===== src/rtl/led_pattern_pkg.sv =====
// Shared definitions for the LED pattern checker: step codes, index encoding
// and the checker FSM states.
package led_pattern_pkg;

  localparam int IDX_W = 3;

  localparam logic [7:0] PAT_S0 = 8'h00;
  localparam logic [7:0] PAT_S1 = 8'h18;
  localparam logic [7:0] PAT_S2 = 8'h3C;
  localparam logic [7:0] PAT_S3 = 8'h7E;
  localparam logic [7:0] PAT_S4 = 8'hE7;
  localparam logic [7:0] PAT_S5 = 8'hC3;
  localparam logic [7:0] PAT_S6 = 8'h81;

  localparam logic [IDX_W-1:0] IDX_FIRST   = 3'd0;
  localparam logic [IDX_W-1:0] IDX_LAST    = 3'd6;
  localparam logic [IDX_W-1:0] IDX_INVALID = 3'd7;

  typedef enum logic {
    HUNT   = 1'b0,
    LOCKED = 1'b1
  } chk_state_e;

  // Legal successor of a step; the sequence wraps from the last step to the first.
  function automatic logic [IDX_W-1:0] next_idx(input logic [IDX_W-1:0] idx);
    return (idx == IDX_LAST) ? IDX_FIRST : idx + IDX_W'(1);
  endfunction

endpackage


===== src/rtl/led_pattern_decode.sv =====
// Combinational LED pattern decoder: 8-bit bus code to step index, with
// IDX_INVALID for any code outside the step table.
module led_pattern_decode
  import led_pattern_pkg::*;
(
  input  logic [7:0]       code,
  output logic [IDX_W-1:0] idx
);

  // NOTE: a default on every path keeps this purely combinational (no latch).
  always_comb begin
    idx = IDX_INVALID;
    unique case (code)
      PAT_S0:  idx = 3'd0;
      PAT_S1:  idx = 3'd1;
      PAT_S2:  idx = 3'd2;
      PAT_S3:  idx = 3'd3;
      PAT_S4:  idx = 3'd4;
      PAT_S5:  idx = 3'd5;
      PAT_S6:  idx = 3'd6;
      default: idx = IDX_INVALID;
    endcase
  end

endmodule


===== config.mk =====
export PLATFORM = ihp-sg13g2
export DESIGN_NAME = led_pattern_decode
export DESIGN_NICKNAME = d
export VERILOG_FILES = /design/src/rtl/led_pattern_pkg.sv /design/src/rtl/led_pattern_decode.sv
export SDC_FILE = /design/constraint.sdc
export NUM_CORES = 1
export LEC_CHECK = 0
export BUFFER_PORTS_ARGS = -buffer_cell sg13g2_buf_2
export CELL_PAD_IN_SITES_DETAIL_PLACEMENT = 1
export CELL_PAD_IN_SITES_GLOBAL_PLACEMENT = 1
export CORE_AREA = 18 18 81 84
export DETAILED_ROUTE_END_ITERATION = 6
export DIE_AREA = 0 0 99 102
export PLACE_DENSITY_LB_ADDON = 0.3
export SYNTH_ARGS = -nofsm -noshare
export SYNTH_HDL_FRONTEND = slang
export SYNTH_SLANG_ARGS = --single-unit

===== constraint.sdc =====
create_clock -name vclk -period 2.7
set_input_delay 0.54 -clock vclk [all_inputs]
set_output_delay 0.54 -clock vclk [all_outputs]
set_load 0.03 [all_outputs]

===== ihp-sg13g2_excerpts/config.mk =====
# Excerpt of ihp-sg13g2/config.mk
# A value set with ?= is a default, which the design's own settings replace.
export DONT_USE_CELLS += \
sg13g2_lgcp_1 \
sg13g2_sighold \
sg13g2_slgcp_1 \
sg13g2_dfrbp_2
export IO_PLACER_V ?= Metal2
export IO_PLACER_H ?= Metal3
export MIN_ROUTING_LAYER    ?= Metal2
export MAX_ROUTING_LAYER    ?= Metal5

===== ihp-sg13g2_excerpts/tech.lef =====
# Excerpt of ihp-sg13g2/lef/sg13g2_tech.lef
LAYER Metal1
  TYPE ROUTING ;
  DIRECTION HORIZONTAL ;
  PITCH 0.42 ;
  WIDTH 0.16 ;
END Metal1
LAYER Metal2
  TYPE ROUTING ;
  DIRECTION VERTICAL ;
  PITCH 0.48 ;
  WIDTH 0.20 ;
END Metal2
LAYER Metal3
  TYPE ROUTING ;
  DIRECTION HORIZONTAL ;
  PITCH 0.42 ;
  WIDTH 0.20 ;
END Metal3
LAYER Metal4
  TYPE ROUTING ;
  DIRECTION VERTICAL ;
  PITCH 0.48 ;
  WIDTH 0.20 ;
END Metal4
LAYER Metal5
  TYPE ROUTING ;
  DIRECTION HORIZONTAL ;
  PITCH 0.42 ;
  WIDTH 0.20 ;
END Metal5
# Excerpt of ihp-sg13g2/lef/sg13g2_stdcell.lef
SITE CoreSite
  CLASS CORE ;
  SIZE 0.48 BY 3.78 ;
END CoreSite

===== ihp-sg13g2_excerpts/setRC.tcl =====
# Excerpt of ihp-sg13g2/setRC.tcl
# Resistance in kohm and capacitance in pF, per um of wire. Final timing uses extracted values instead.
set_layer_rc -layer Metal2 -resistance 2.53519E-03 -capacitance 1.69121E-04
set_layer_rc -layer Metal3 -resistance 1.54329E-03 -capacitance 1.82832E-04
set_layer_rc -layer Metal4 -resistance 6.31424E-04 -capacitance 1.66454E-04
set_layer_rc -layer Metal5 -resistance 6.84051E-04 -capacitance 8.57431E-05
set_wire_rc -signal -resistance 2.07259E-03 -capacitance 1.73072E-04
set_wire_rc -clock -resistance 2.48603E-03 -capacitance 1.44812E-04

===== ihp-sg13g2_excerpts/cells.lib =====
/* An excerpt, not the whole library; the values are those that the flow read. It holds, for a
   selection of cell families, the type with the most total area after synthesis of run 1. It also
   covers part of the worst setup path after synthesis of run 1. Delay tables are given for some
   arcs of that path. Of an arc's conditions, only those that set its delay on the path are kept.
   Further tables are examples, with their first few index points only. Other cells, attributes and
   tables are omitted. */
/* ihp-sg13g2/lib/sg13g2_stdcell_typ_1p20V_25C.lib */
library (sg13g2_stdcell_typ_1p20V_25C) {
  delay_model : table_lookup;
  capacitive_load_unit (1,pf);
  leakage_power_unit : "1pW";
  time_unit : "1ns";
  voltage_unit : "1V";
  nom_temperature : 25;
  nom_voltage : 1.2;
  operating_conditions (sg13g2_stdcell_typ_1p20V_25C) {
    process : 1;
    temperature : 25;
    voltage : 1.2;
  }
  power_lut_template (POWER_7x7ds1) {
    variable_1 : input_transition_time;
    variable_2 : total_output_net_capacitance;
  }
  lu_table_template (TIMING_DELAY_7x7ds1) {
    variable_1 : input_net_transition;
    variable_2 : total_output_net_capacitance;
  }
  cell (sg13g2_a221oi_1) {
    area : 14.5152;
    pin (Y) {
      direction : "output";
      function : "!((A1*A2)+(B1*B2)+C1)";
      max_capacitance : 0.3;
      timing () {
        related_pin : "C1";
        timing_sense : negative_unate;
        timing_type : combinational;
        when : "(A1 * !A2 * !B1 * !B2)";
        cell_fall (TIMING_DELAY_7x7ds1) {
          index_1 ("0.0186, 0.0966, 0.174, 0.3294, 0.6408, 1.263, 2.5074");
          index_2 ("0.001, 0.0234, 0.039, 0.0648, 0.108, 0.18, 0.3");
          values ( \
            "0.0250417, 0.0765425, 0.111231, 0.168607, 0.264601, 0.424722, 0.691077", \
            "0.0502378, 0.123184, 0.160641, 0.219034, 0.314951, 0.474842, 0.741939", \
            "0.0638506, 0.158274, 0.202122, 0.265591, 0.364105, 0.52417, 0.790593", \
            "0.0816278, 0.211206, 0.267067, 0.344019, 0.454403, 0.620753, 0.888089", \
            "0.104616, 0.288349, 0.364557, 0.465874, 0.603375, 0.796153, 1.08109", \
            "0.132301, 0.394925, 0.504156, 0.643312, 0.830175, 1.07615, 1.41618", \
            "0.161551, 0.52979, 0.689709, 0.893486, 1.15285, 1.49308, 1.93594" \
          );
        }
      }
    }
    pin (A1) {
      direction : "input";
      capacitance : 0.00296655;
      rise_capacitance : 0.00294125;
      fall_capacitance : 0.00299185;
    }
    pin (A2) {
      direction : "input";
      capacitance : 0.00300247;
      rise_capacitance : 0.00305076;
      fall_capacitance : 0.00295419;
    }
    pin (B1) {
      direction : "input";
      capacitance : 0.00292453;
      rise_capacitance : 0.00291621;
      fall_capacitance : 0.00293285;
    }
    pin (B2) {
      direction : "input";
      capacitance : 0.00302059;
      rise_capacitance : 0.00308525;
      fall_capacitance : 0.00295594;
    }
    pin (C1) {
      direction : "input";
      capacitance : 0.0028559;
      rise_capacitance : 0.00293337;
      fall_capacitance : 0.00277843;
    }
  }
  cell (sg13g2_a22oi_1) {
    area : 10.8486;
    cell_leakage_power : 138.865;
    pin (Y) {
      direction : "output";
      function : "!((A1*A2)+(B1*B2))";
      max_capacitance : 0.3;
    }
    pin (A1) {
      direction : "input";
      capacitance : 0.00310361;
      rise_capacitance : 0.00308057;
      fall_capacitance : 0.00312665;
    }
    pin (A2) {
      direction : "input";
      capacitance : 0.00309569;
      rise_capacitance : 0.00314706;
      fall_capacitance : 0.00304433;
    }
    pin (B1) {
      direction : "input";
      capacitance : 0.00303787;
      rise_capacitance : 0.00317505;
      fall_capacitance : 0.0029007;
    }
    pin (B2) {
      direction : "input";
      capacitance : 0.00301539;
      rise_capacitance : 0.00307879;
      fall_capacitance : 0.002952;
    }
  }
  cell (sg13g2_and4_1) {
    area : 14.5152;
    cell_leakage_power : 151.909;
    pin (X) {
      direction : "output";
      function : "(A*B*C*D)";
      max_capacitance : 0.3;
      internal_power () {
        related_pin : "D";
        rise_power (POWER_7x7ds1) {
          index_1 ("0.0186, 0.0966, 0.174");
          index_2 ("0.001, 0.0234");
          values ( \
            "0.012139, 0.0124247", \
            "0.011903, 0.0122622", \
            "0.0118973, 0.0121111" \
          );
        }
      }
    }
    pin (A) {
      direction : "input";
      capacitance : 0.00236977;
      rise_capacitance : 0.0023564;
      fall_capacitance : 0.00238314;
    }
    pin (B) {
      direction : "input";
      capacitance : 0.00249579;
      rise_capacitance : 0.00253026;
      fall_capacitance : 0.00246131;
    }
    pin (C) {
      direction : "input";
      capacitance : 0.00249119;
      rise_capacitance : 0.00253497;
      fall_capacitance : 0.00244741;
    }
    pin (D) {
      direction : "input";
      capacitance : 0.00249915;
      rise_capacitance : 0.00255237;
      fall_capacitance : 0.00244592;
    }
  }
  cell (sg13g2_nand3_1) {
    area : 9.072;
    cell_leakage_power : 87.1848;
    pin (Y) {
      direction : "output";
      function : "!(A*B*C)";
      max_capacitance : 0.3;
    }
    pin (A) {
      direction : "input";
      capacitance : 0.00287977;
      rise_capacitance : 0.00291574;
      fall_capacitance : 0.0028438;
    }
    pin (B) {
      direction : "input";
      capacitance : 0.00300949;
      rise_capacitance : 0.00311491;
      fall_capacitance : 0.00290407;
    }
    pin (C) {
      direction : "input";
      capacitance : 0.00297917;
      rise_capacitance : 0.00310025;
      fall_capacitance : 0.00285809;
    }
  }
  cell (sg13g2_nor2_1) {
    area : 7.2576;
    cell_leakage_power : 82.9235;
    pin (Y) {
      direction : "output";
      function : "!(A+B)";
      max_capacitance : 0.3;
    }
    pin (A) {
      direction : "input";
      capacitance : 0.00304068;
      rise_capacitance : 0.00301218;
      fall_capacitance : 0.00306918;
    }
    pin (B) {
      direction : "input";
      capacitance : 0.00291906;
      rise_capacitance : 0.00299277;
      fall_capacitance : 0.00284534;
    }
  }
  cell (sg13g2_o21ai_1) {
    area : 9.072;
    cell_leakage_power : 126.64;
    pin (Y) {
      direction : "output";
      function : "!((A1+A2)*B1)";
      max_capacitance : 0.3;
      timing () {
        related_pin : "A1";
        timing_sense : negative_unate;
        timing_type : combinational;
        cell_rise (TIMING_DELAY_7x7ds1) {
          index_1 ("0.0186, 0.0966, 0.174, 0.3294, 0.6408, 1.263, 2.5074");
          index_2 ("0.001, 0.0234, 0.039, 0.0648, 0.108, 0.18, 0.3");
          values ( \
            "0.0668415, 0.223627, 0.330984, 0.508018, 0.804765, 1.29807, 2.12143", \
            "0.0953483, 0.256032, 0.363672, 0.540956, 0.837477, 1.33134, 2.15476", \
            "0.113884, 0.283765, 0.391799, 0.569293, 0.86581, 1.36012, 2.18272", \
            "0.14018, 0.334521, 0.447091, 0.626565, 0.923634, 1.41808, 2.24234", \
            "0.177062, 0.419033, 0.545726, 0.737104, 1.04045, 1.5361, 2.35958", \
            "0.230108, 0.545586, 0.69841, 0.92049, 1.25197, 1.76604, 2.59242", \
            "0.311662, 0.729801, 0.929623, 1.20332, 1.59581, 2.17108, 3.04503" \
          );
        }
      }
      internal_power () {
        related_pin : "B1";
        rise_power (POWER_7x7ds1) {
          index_1 ("0.0186, 0.0966");
          index_2 ("0.001, 0.0234, 0.039");
          values ( \
            "0.00172614, 0.00224959, 0.00224182", \
            "0.00156982, 0.00200902, 0.00204874" \
          );
        }
      }
    }
    pin (A1) {
      direction : "input";
      capacitance : 0.00337155;
      rise_capacitance : 0.00346418;
      fall_capacitance : 0.00327892;
    }
    pin (A2) {
      direction : "input";
      capacitance : 0.0033406;
      rise_capacitance : 0.00352754;
      fall_capacitance : 0.00315366;
    }
    pin (B1) {
      direction : "input";
      capacitance : 0.00320963;
      rise_capacitance : 0.00329962;
      fall_capacitance : 0.00311964;
    }
  }
  cell (sg13g2_or2_1) {
    area : 9.072;
    pin (X) {
      direction : "output";
      function : "(A+B)";
      max_capacitance : 0.3;
      timing () {
        related_pin : "A";
        timing_sense : positive_unate;
        timing_type : combinational;
        cell_fall (TIMING_DELAY_7x7ds1) {
          index_1 ("0.0186, 0.0966, 0.174, 0.3294, 0.6408, 1.263, 2.5074");
          index_2 ("0.001, 0.0234, 0.039, 0.0648, 0.108, 0.18, 0.3");
          values ( \
            "0.0927283, 0.157376, 0.193404, 0.251186, 0.347438, 0.507274, 0.773598", \
            "0.122088, 0.187558, 0.223618, 0.281505, 0.377676, 0.537585, 0.803749", \
            "0.142595, 0.209748, 0.246085, 0.304107, 0.400403, 0.56034, 0.826462", \
            "0.172335, 0.242905, 0.279786, 0.338107, 0.434607, 0.594686, 0.861024", \
            "0.213307, 0.291009, 0.328787, 0.387454, 0.484162, 0.64445, 0.910705", \
            "0.26711, 0.357022, 0.396859, 0.456482, 0.553222, 0.713341, 0.979829", \
            "0.336375, 0.446058, 0.490839, 0.553883, 0.653295, 0.813734, 1.08136" \
          );
        }
      }
    }
    pin (A) {
      direction : "input";
      capacitance : 0.00246875;
      rise_capacitance : 0.0024593;
      fall_capacitance : 0.00247819;
    }
    pin (B) {
      direction : "input";
      capacitance : 0.00229712;
      rise_capacitance : 0.00234896;
      fall_capacitance : 0.00224527;
    }
  }
}

# Cells and area after synthesis of run 1, for the excerpt's cell types
# synth_cells_by_type
lib_cell	count	area_um2
o21ai_1	4	36.3
and4_1	2	29.0
nor2_1	3	21.8
a22oi_1	2	21.7
nand3_1	2	18.1
a221oi_1	1	14.5
or2_1	1	9.1
types not in the excerpt (8)	12	121.6
all cells	27	272.1

# Worst setup path after synthesis of run 1, arc by arc
# OpenSTA, ideal clock, no wires.
# synth_launch
path_type	input to output
input_arrival_ns	0.5400
# synth_path_arcs
lib_cell	pins	edges	input_slew_ns	fanout	load_pF	arc_delay_ns
or2_1	A->X	fall->fall	0.0000	3	0.0115	0.1160
nor4_2	C->Y	fall->rise	0.0523	2	0.0065	0.1346
a221oi_1	C1->Y	rise->fall	0.1188	1	0.0033	0.0622
o21ai_1	A1->Y	fall->rise	0.0791	3	0.0091	0.1470
nand3_1	A->Y	rise->fall	0.1286	1	0.0300	0.2716
# synth_path_end
t_arrival_ns	1.2715
required_ns	2.1600
path_slack_ns	0.8885

==> insert_results.sql, run 1 <==
INSERT INTO impl_metrics (metric_group, metric, value, unit) VALUES
('floorplan', 'core_area', '4010', 'um^2'),
('placed_design', 'dp_hpwl', '849', 'um'),
('critical_path', 'cp_cell_sequence', 'buf_2 -> or2_1 -> nor4_2 -> a221oi_1 -> o21ai_1 -> nand3_1 -> buf_2', ''),
('critical_path', 'critPathArrivalTime', '1410', 'ps'),
('route', 'via_per_inst', '5.74', ''),
('pwr', 'p_leak', '0.223', 'uW'),
('sta', 'tightest_slew', '162', 'ps'),
('logic_synthesis', 'synth.top_cells.by_area', 'sg13g2_o21ai_1 13%, sg13g2_and4_1 11%, sg13g2_nor2_1 8.0%', ''),
('min_path', 'worst_min_path_class', 'in -> out', ''),
('logic_synthesis', 'syn_area_cell', '10.1', 'um^2'),
('critical_path', 'critPathKind', 'in -> out', ''),
('placed_design', 'port_buffers', '11', ''),
('route', 'wl_metal3', '576', 'um'),
('sta', 'maxClockFrequency', '514', 'MHz'),
('critical_path', 'max_stage_delay', '180', 'ps'),
('grt', 'grt_max_degree', '6', ''),
('pwr', 'worst_vdd_drop', '139', 'uV'),
('run_status', 'result_of_the_run', 'complete, no violations', ''),
('sta', 'max_fanout_violation_count', '0', ''),
('logic_synthesis', 'post_synth_instance_area', '272', 'um^2'),
('final_layout', 'antennaDiodeCount', '0', ''),
('critical_path', 'worstSetupEndpointType', 'output port', ''),
('critical_path', 'worst_setup_path_start_kind', 'primary input', ''),
('logic_synthesis', 'syn-instance-count', '27', ''),
('sta', 'layout_worst_path_cycle_share', '72.1', '%'),
('final_layout', 'nClkBuffers', '0', ''),
('sta', 'finalCriticalPeriod', '1950', 'ps'),
('sta', 'finalSetupViolations', '0', ''),
('logic_synthesis', 'synth.most_common_cell', 'sg13g2_o21ai_1', ''),
('logic_synthesis', 'syn-num-nets', '35', ''),
('route', 'detail-route-antenna-nets', '0', ''),
('critical_path', 'crit_required', '2160', 'ps'),
('sta', 'slew-limit-headroom', '93.5', '%'),
('clock_network', 'ctsResizeCount', '0', ''),
('placed_design', 'placement_cell_area', '372', 'um^2'),
('pwr', 'sequentialPower', '0', 'uW'),
('floorplan', 'initial_core_utilization', '6.79', '%'),
('floorplan', 'die_x', '99', 'um'),
('route', 'drt-metal2-wl', '333', 'um'),
('final_layout', 'layout-drive-gt1-share', '34.2', '%'),
('route', 'drt_pass1_iterations', '4', ''),
('grt', 'grt-ovfl-total', '0', ''),
('final_layout', 'area.sequential', '0', 'um^2'),
('route', 'dr_total_vias', '218', ''),
('clock_network', 'ctsHoldBuffers', '0', ''),
('floorplan', 'placementRows', '17', ''),
('grt', 'grt_pass1_wl', '1400', 'um'),
('pwr', 'seq_power_share', '0', '%'),
('critical_path', 'critical_path.slowest_cell', 'sg13g2_o21ai_1', ''),
('final_layout', 'seq_cell_count', '0', ''),
('floorplan', 'floorplan.die_area', '10100', 'um^2'),
('route', 'routed_wl', '909', 'um'),
('logic_synthesis', 'synth_top_cell_by_area', 'sg13g2_o21ai_1', ''),
('route', 'metal4_length', '0', 'um'),
('sta', 'final-hold-violation-count', '0', ''),
('route', 'avgRoutedWirePerCell', '23.9', 'um'),
('clock_network', 'cts_post_setup_buffers_inserted', '0', ''),
('sta', 'fin_tns_setup', '0', 'ps'),
('sta', 'grt_setup_unrepaired', 'false', ''),
('final_layout', 'final_design_area_no_fill', '372', 'um^2'),
('pwr', 'power_per_cell_area', '41.8', 'nW/um^2'),
('grt', 'number_of_antenna_violations_at_the_first_check_in_global_routing', '0', ''),
('route', 'post-route-drc-count', '0', ''),
('job', 'cap_violations', '0', ''),
('floorplan', 'n_tap_cell', '0', ''),
('pwr', 'netSwitchingFraction', '57.9', '%'),
('placed_design', 'gpl.final_weighted_congestion', '0.491', ''),
('route', 'drt-initial-drc-count', '20', ''),
('critical_path', 'critical_path.max_fanout', '4', ''),
('logic_synthesis', 'yosys_warnings', '0', ''),
('final_layout', 'flow.area_growth_from_synthesis', '36.7', '%');
through the flow:
step / instances / setup slack, ps / power, uW / util, % / hold slack (ps)
after global placement: 38 / 739 / 15.6 / 9.28 / 1460
after detailed placement: 38 / 736 / 15.4 / 9.28 / 1450
after floorplan: 27 / 889 / 7.02 / - / 1340
final: 38 / 754 / 15.6 / 9.28 / 1440
after global routing: 38 / 602 / 17.2 / 9.28 / 1490
after CTS: 38 / 733 / 15.5 / 9.28 / 1450
layer usage:
| layer | share of wire, % | global-route usage, % | vias up |
|---|---|---|---|
| Metal1 | - | - | 124 |
| Metal3 | 63 | 2.60 | 0 |
| Metal4 | 0 | 0 | 0 |
| Metal2 | 37 | 2.12 | 94 |
| Metal5 | 0 | 0 | - |
cells by family (layout without fill, tap and decap cells):
kind of cell / count (synthesis) / after routing / synth area share [%]
AO/OA/AOI/OAI: 7 / 7 / 26.6
XOR/XNOR: 1 / 1 / 5.33
buffers and inverters: 2 / 13 / 4.00
AND/OR/NAND/NOR: 17 / 17 / 64.0
worst paths after layout:
path / from / end / slack [ps] / cells after the start
worst min-delay path: code[5] / idx[0] / 1440 / 5
worst max-delay path: code[0] / idx[0] / 750 / 7
power groups by stage:
| stage | logic [uW] | registers, uW | clock network, uW |
|---|---|---|---|
| floorplan | 7.02 | 0 | 0 |
| global placement | 15.6 | 0 | 0 |
| detailed placement | 15.4 | 0 | 0 |
| CTS | 15.5 | 0 | 0 |
| global route | 17.2 | 0 | 0 |
cell usage in the layout (no fill, tap or decap):
master,n
sg13g2_buf_2,11
sg13g2_o21ai_1,4
sg13g2_a22oi_1,2
sg13g2_or2_1,1
sg13g2_and3_1,1
sg13g2_xnor2_1,1
sg13g2_nor2_2,1
sg13g2_inv_1,2
sg13g2_and4_1,2
sg13g2_nand2_1,2
sg13g2_a221oi_1,1
sg13g2_nor4_2,1
sg13g2_nand3_1,2
sg13g2_nor3_1,2
sg13g2_and2_1,2
sg13g2_nor2_1,3
area by class of cell:
class | count | area [um^2]
Fill cell | 327 | 3640
Inverter | 2 | 10.9
Timing Repair Buffer | 11 | 99.8
Multi-Input combinational cell | 25 | 261
worst max-delay path, delay by kind of cell:
family | cells | cell delay [ps]
buf+inv | 2 | 200
compound gates | 2 | 250
simple gates | 3 | 400
Power figures use the tool's default switching activity.
==> inputs of run 2 (changes only) <==
==> constraint.sdc (replaced) <==
create_clock -name vclk -period 1.9
set_input_delay 0.38 -clock vclk [all_inputs]
set_output_delay 0.38 -clock vclk [all_outputs]
set_load 0.03 [all_outputs]
==> insert_results.sql, run 2 (synthesized netlist as in run 1, its figures left out) <==
INSERT INTO impl_metrics (metric_group, metric, value, unit) VALUES
('critical_path', 'critical_path_buf_inv_count', '2', ''),
('pwr', 'psw', '12.4', 'uW'),
('critical_path', 'crit_required', '1520', 'ps'),
('grt', 'grt_max_degree', '6', ''),
('route', 'detail-route-antenna-nets', '0', ''),
('route', 'via_per_inst', '6.00', ''),
('run_status', 'result_of_the_run', 'complete, no violations', ''),
('final_layout', 'seq_cell_count', '0', ''),
('final_layout', 'layout-drive-gt1-share', '34.2', '%'),
('placed_design', 'port_buffers', '11', ''),
('final_layout', 'area.sequential', '0', 'um^2'),
('sta', 'fin_tns_setup', '0', 'ps'),
('route', 'drt-initial-drc-count', '6', ''),
('clock_network', 'ctsResizeCount', '0', ''),
('critical_path', 'critPathKind', 'in -> out', ''),
('final_layout', 'finish.utilization', '9.28', '%'),
('critical_path', 'critical_path.max_fanout', '4', ''),
('route', 'post-route-drc-count', '0', ''),
('job', 'cap_violations', '0', ''),
('critical_path', 'critPathArrivalTime', '1240', 'ps'),
('grt', 'grt-ovfl-total', '0', ''),
('critical_path', 'critical_path.slowest_cell', 'sg13g2_o21ai_1', ''),
('clock_network', 'cts_post_setup_buffers_inserted', '0', ''),
('final_layout', 'finish.net_count', '48', ''),
('sta', 'final-hold-violation-count', '0', ''),
('floorplan', 'core_area', '4010', 'um^2'),
('final_layout', 'nClkBuffers', '0', ''),
('grt', 'grt_pass1_wl', '1490', 'um'),
('critical_path', 'max_stage_delay', '180', 'ps'),
('clock_network', 'ctsHoldBuffers', '0', ''),
('route', 'avgRoutedWirePerCell', '24.5', 'um'),
('pwr', 'combPwrFrac', '99.0', '%'),
('sta', 'layout_worst_path_cycle_share', '85.1', '%'),
('pwr', 'sequentialPower', '0', 'uW'),
('placed_design', 'dp_hpwl', '857', 'um'),
('route', 'metal4_length', '5', 'um'),
('floorplan', 'dieHeight', '102', 'um'),
('grt', 'vias_in_the_first_global_route', '262', ''),
('sta', 'slew-limit-headroom', '93.6', '%'),
('pwr', 'netSwitchingFraction', '57.4', '%'),
('pwr', 'group_with_the_largest_share_of_power', 'combinational cells', ''),
('final_layout', 'antennaDiodeCount', '0', ''),
('critical_path', 'crit_path_frequent_cell', 'sg13g2_buf_2', ''),
('route', 'routed_wl', '932', 'um'),
('sta', 'finalCriticalPeriod', '1620', 'ps'),
('sta', 'tightest_slew', '160', 'ps'),
('pwr', 'power_per_cell_area', '58.2', 'nW/um^2'),
('pwr', 'p_leak', '0.223', 'uW'),
('critical_path', 'cp_top_family', 'simple AND/OR/NAND/NOR gates', ''),
('floorplan', 'placementRows', '17', ''),
('sta', 'timing_max_transition_violations_final', '0', ''),
('sta', 'finalSetupViolations', '0', ''),
('sta', 'max_fanout_violation_count', '0', ''),
('pwr', 'power_report.internal_total', '8.99', 'uW'),
('pwr', 'powerComb', '21.4', 'uW'),
('pwr', 'design_power_total', '21.6', 'uW'),
('route', 'drt_pass1_iterations', '2', ''),
('final_layout', 'most-common-layout-cells', '11 x sg13g2_buf_2, 4 x sg13g2_o21ai_1, 3 x sg13g2_nor2_1', ''),
('sta', 'grt_setup_unrepaired', 'false', ''),
('route', 'dr_total_vias', '228', ''),
('min_path', 'timing.hold.worst.start', 'code[5]', ''),
('grt', 'number_of_antenna_violations_at_the_first_check_in_global_routing', '0', ''),
('grt', 'grt.total_usage', '1.25', '%'),
('sta', 'maxClockFrequency', '618', 'MHz'),
('floorplan', 'initial_core_utilization', '6.79', '%'),
('critical_path', 'timing.critical_path.depth', '7', ''),
('final_layout', 'flow.area_growth_from_synthesis', '36.7', '%'),
('floorplan', 'n_tap_cell', '0', ''),
('critical_path', 'cp_cell_sequence', 'buf_2 -> or2_1 -> nor4_2 -> a221oi_1 -> o21ai_1 -> nand3_1 -> buf_2', ''),
('final_layout', 'layout.cells.most_common', 'sg13g2_buf_2', ''),
('min_path', 'min_delay_worst_endpoint', 'idx[2]', ''),
('placed_design', 'gpl.final_weighted_congestion', '0.484', ''),
('min_path', 'worstHoldPathCells', '5', ''),
('floorplan', 'pin_count', '11', ''),
('pwr', 'seq_power_share', '0', '%'),
('route', 'drt-metal2-wl', '386', 'um'),
('critical_path', 'worstSetupEndpointType', 'output port', ''),
('floorplan', 'die_x', '99', 'um'),
('route', 'wl_metal3', '540', 'um'),
('pwr', 'worst_vdd_drop', '157', 'uV'),
('critical_path', 'worst_setup_path_start_kind', 'primary input', ''),
('min_path', 'worst_min_path_class', 'in -> out', ''),
('floorplan', 'floorplan.die_area', '10100', 'um^2');
run 2: final cells by class:
class | instances | area, um^2
fillers | 327 | 3640
repair buffers | 11 | 99.8
inverters | 2 | 10.9
multi-input cells | 25 | 261
run 2: metal layers:
metal / part of all wire [%] / up-vias / track usage, %
Metal2: 41 / 100 / 2.40
Metal4: 0.54 / 0 / 0
Metal1: - / 123 / -
Metal5: 0 / - / 0
Metal3: 58 / 5 / 2.56
run 2: worst max-delay path by stage:
stage | from | to | slack [ps]
2_1_floorplan | code[0] | idx[0] | 410
3_3_place_gp | code[0] | idx[0] | 250
3_5_place_dp | code[0] | idx[0] | 260
4_1_cts | code[0] | idx[0] | 260
5_1_grt | code[0] | idx[0] | 150
6_report | code[0] | idx[0] | 280
run 2: per-stage QoR:
stage | instance area, um^2 | hold slack (ps) | cells | setup WS (ps)
final | 372 | 1130 | 38 | 283
after global routing | 372 | 1190 | 38 | 154
after CTS | 372 | 1130 | 38 | 258
after detailed placement | 372 | 1130 | 38 | 264
after global placement | 372 | 1120 | 38 | 253
after floorplan | 272 | 1020 | 27 | 409
run 2: tightest hold or removal path: cells and delay by family:
| family | cells | cell delay, ps |
|---|---|---|
| AO/OA/AOI/OAI | 2 | 150 |
| buffers and inverters | 2 | 170 |
| AND/OR/NAND/NOR | 1 | 50 |
run 2: power by group through the flow:
stage	logic [uW]	registers, uW	clock network (uW)
after floorplan	9.97	0	0
after global placement	22.0	0	0
after detailed placement	21.7	0	0
after CTS	21.8	0	0
after global routing	24.4	0	0
==> inputs of run 3 (changes only) <==
--- a/config.mk
+++ b/config.mk
@@ -5,6 +5,7 @@
 export SDC_FILE = /design/constraint.sdc
 export NUM_CORES = 1
 export LEC_CHECK = 0
+export ABC_AREA = 1
 export BUFFER_PORTS_ARGS = -buffer_cell sg13g2_buf_2
 export CELL_PAD_IN_SITES_DETAIL_PLACEMENT = 1
 export CELL_PAD_IN_SITES_GLOBAL_PLACEMENT = 1
==> insert_results.sql, run 3 <==
INSERT INTO impl_metrics (metric_group, metric, value, unit) VALUES
('final_layout', 'n_fill_cell', '338', ''),
('route', 'post-route-drc-count', '0', ''),
('logic_synthesis', 'synth.most_common_cell', 'sg13g2_nand2_1', ''),
('route', 'routed_wl', '819', 'um'),
('logic_synthesis', 'synth.lib_cells_used.distinct', '12', ''),
('clock_network', 'cts_post_setup_buffers_inserted', '0', ''),
('logic_synthesis', 'synth_top_area_share', '16.2', '%'),
('logic_synthesis', 'synth_top_cell_by_area', 'sg13g2_nand2_1', ''),
('logic_synthesis', 'synth.top_cells.by_count', '7 x sg13g2_nand2_1, 6 x sg13g2_inv_1, 5 x sg13g2_nor2_1, 4 x sg13g2_nand2_2, 4 x sg13g2_nor2_2', ''),
('critical_path', 'critical_path.slowest_cell', 'sg13g2_nand2_1', ''),
('sta', 'maxClockFrequency', '706', 'MHz'),
('final_layout', 'area.sequential', '0', 'um^2'),
('route', 'avgRoutedWirePerCell', '17.4', 'um'),
('pwr', 'worst_vdd_drop', '167', 'uV'),
('floorplan', 'n_tap_cell', '0', ''),
('logic_synthesis', 'share_of_the_yosys_chip_area_belonging_to_registers', '0', '%'),
('sta', 'slew-limit-headroom', '95.9', '%'),
('critical_path', 'worst_setup_path_start_kind', 'primary input', ''),
('final_layout', 'flow.area_growth_from_synthesis', '31.8', '%'),
('grt', 'grt_max_degree', '4', ''),
('sta', 'max_fanout_violation_count', '0', ''),
('floorplan', 'core_area', '4010', 'um^2'),
('grt', 'grt_pass1_wl', '1480', 'um'),
('critical_path', 'worstSetupEndpointType', 'output port', ''),
('min_path', 'worstHoldPathCells', '6', ''),
('floorplan', 'floorplan.die_area', '10100', 'um^2'),
('grt', 'grt-ovfl-total', '0', ''),
('floorplan', 'initial_core_utilization', '7.83', '%'),
('sta', 'hold_slack', '1140', 'ps'),
('critical_path', 'max_stage_delay', '120', 'ps'),
('job', 'cap_violations', '0', ''),
('critical_path', 'crit_required', '1520', 'ps'),
('logic_synthesis', 'syn-instance-count', '36', ''),
('sta', 'fin_tns_setup', '0', 'ps'),
('clock_network', 'ctsResizeCount', '0', ''),
('route', 'detail-route-antenna-nets', '0', ''),
('final_layout', 'layout-drive-gt1-share', '46.8', '%'),
('run_status', 'result_of_the_run', 'complete, no violations', ''),
('pwr', 'p_leak', '0.218', 'uW'),
('sta', 'tightest_slew', '103', 'ps'),
('final_layout', 'nClkBuffers', '0', ''),
('critical_path', 'critical_path.max_fanout', '3', ''),
('pwr', 'sequentialPower', '0', 'uW'),
('final_layout', 'finish.net_count', '57', ''),
('final_layout', 'seq_cell_count', '0', ''),
('grt', 'grt.total_usage', '1.21', '%'),
('pwr', 'seq_power_share', '0', '%'),
('pwr', 'powerComb', '20.8', 'uW'),
('route', 'drt-initial-drc-count', '10', ''),
('floorplan', 'placementRows', '17', ''),
('sta', 'timing_max_transition_violations_final', '0', ''),
('logic_synthesis', 'yosys_warnings', '0', ''),
('final_layout', 'most-common-layout-cells', '11 x sg13g2_buf_2, 7 x sg13g2_nand2_1, 6 x sg13g2_inv_1', ''),
('critical_path', 'critPathKind', 'in -> out', ''),
('pwr', 'netSwitchingFraction', '53.0', '%'),
('floorplan', 'die_x', '99', 'um'),
('pwr', 'power_report.internal_total', '9.63', 'uW'),
('sta', 'final-hold-violation-count', '0', ''),
('final_layout', 'multi_input_gate_area_in_the_final_layout', '281', 'um^2'),
('placed_design', 'port_buffers', '11', ''),
('critical_path', 'cp_cell_sequence', 'buf_2 -> nor2_1 -> nand2_1 -> a21oi_1 -> nor2_1 -> nand2_2 -> nand3_1 -> buf_2', ''),
('pwr', 'combPwrFrac', '99.0', '%'),
('pwr', 'psw', '11.1', 'uW'),
('floorplan', 'pin_count', '11', ''),
('placed_design', 'placement_cell_area', '414', 'um^2'),
('sta', 'layout_worst_path_cycle_share', '74.5', '%'),
('route', 'drt_pass1_iterations', '2', ''),
('min_path', 'worst_min_path_class', 'in -> out', ''),
('pwr', 'power_per_cell_area', '50.7', 'nW/um^2'),
('sta', 'grt_setup_unrepaired', 'false', ''),
('sta', 'finalCriticalPeriod', '1420', 'ps'),
('grt', 'vias_in_the_first_global_route', '273', ''),
('logic_synthesis', 'synth.top_cells.by_area', 'sg13g2_nand2_1 16%, sg13g2_nand2_2 14%, sg13g2_nor2_2 14%', ''),
('placed_design', 'gpl.final_weighted_congestion', '0.472', ''),
('final_layout', 'antennaDiodeCount', '0', ''),
('final_layout', 'layout.cells.most_common', 'sg13g2_buf_2', ''),
('critical_path', 'crit_path_start', 'code[4]', ''),
('route', 'dr_total_vias', '219', ''),
('grt', 'number_of_antenna_violations_at_the_first_check_in_global_routing', '0', ''),
('pwr', 'group_with_the_largest_share_of_power', 'combinational cells', ''),
('logic_synthesis', 'syn-num-nets', '44', ''),
('clock_network', 'ctsHoldBuffers', '0', ''),
('sta', 'finalSetupViolations', '0', ''),
('logic_synthesis', 'post_synth_instance_area', '314', 'um^2'),
('logic_synthesis', 'syn_area_cell', '8.72', 'um^2'),
('route', 'via_per_inst', '4.66', ''),
('final_layout', 'final_design_area_no_fill', '414', 'um^2'),
('critical_path', 'critPathArrivalTime', '1040', 'ps'),
('critical_path', 'cp-endpoint', 'idx[0]', ''),
('floorplan', 'dieHeight', '102', 'um');
-- run 3: area by class of cell --
| cell class | instances | share of cell area [%] |
|---|---|---|
| repair buffers | 11 | 24.1 |
| inverters | 6 | 7.89 |
| multi-input cells | 30 | 68.0 |
-- run 3: worst max-delay path: cells and delay by family --
family | cells | cell delay, ps
compound gates | 1 | 90
buf+inv | 2 | 190
simple gates | 5 | 370
-- run 3: through the flow --
step	utilization (%)	setup slack [ps]	total power, uW	cells
after floorplan	-	597	10.8	36
after global placement	10.3	486	20.6	47
after global routing	10.3	381	23.1	47
after detailed placement	10.3	491	20.9	47
after CTS	10.3	490	21.0	47
final	10.3	484	21.0	47
-- run 3: cell families (layout without fill, tap and decap cells) --
family | Yosys count | after routing | share of synthesized area [%]
compound gates | 2 | 2 | 7.51
buf+inv | 6 | 17 | 10.4
simple gates | 28 | 28 | 82.1
-- run 3: worst min path at each step --
stage,end,startpoint
3_3_place_gp,idx[0],code[6]
4_1_cts,idx[0],code[6]
3_5_place_dp,idx[0],code[6]
5_1_grt,idx[0],code[6]
2_1_floorplan,idx[0],code[6]
6_report,idx[0],code[6]
-- run 3: power by group through the flow --
stage	clock [uW]	combinational [uW]	sequential, uW
after global routing	0	23.1	0
after CTS	0	21.0	0
after detailed placement	0	20.9	0
after global placement	0	20.6	0
after floorplan	0	10.8	0
-- run 3: routing by layer --
layer / GRT usage, % / vias to the layer above / routed length, um
Metal5: 0 / - / 0
Metal3: 2.16 / 0 / 429
Metal1: - / 130 / -
Metal4: 0 / 0 / 0
Metal2: 2.73 / 89 / 389
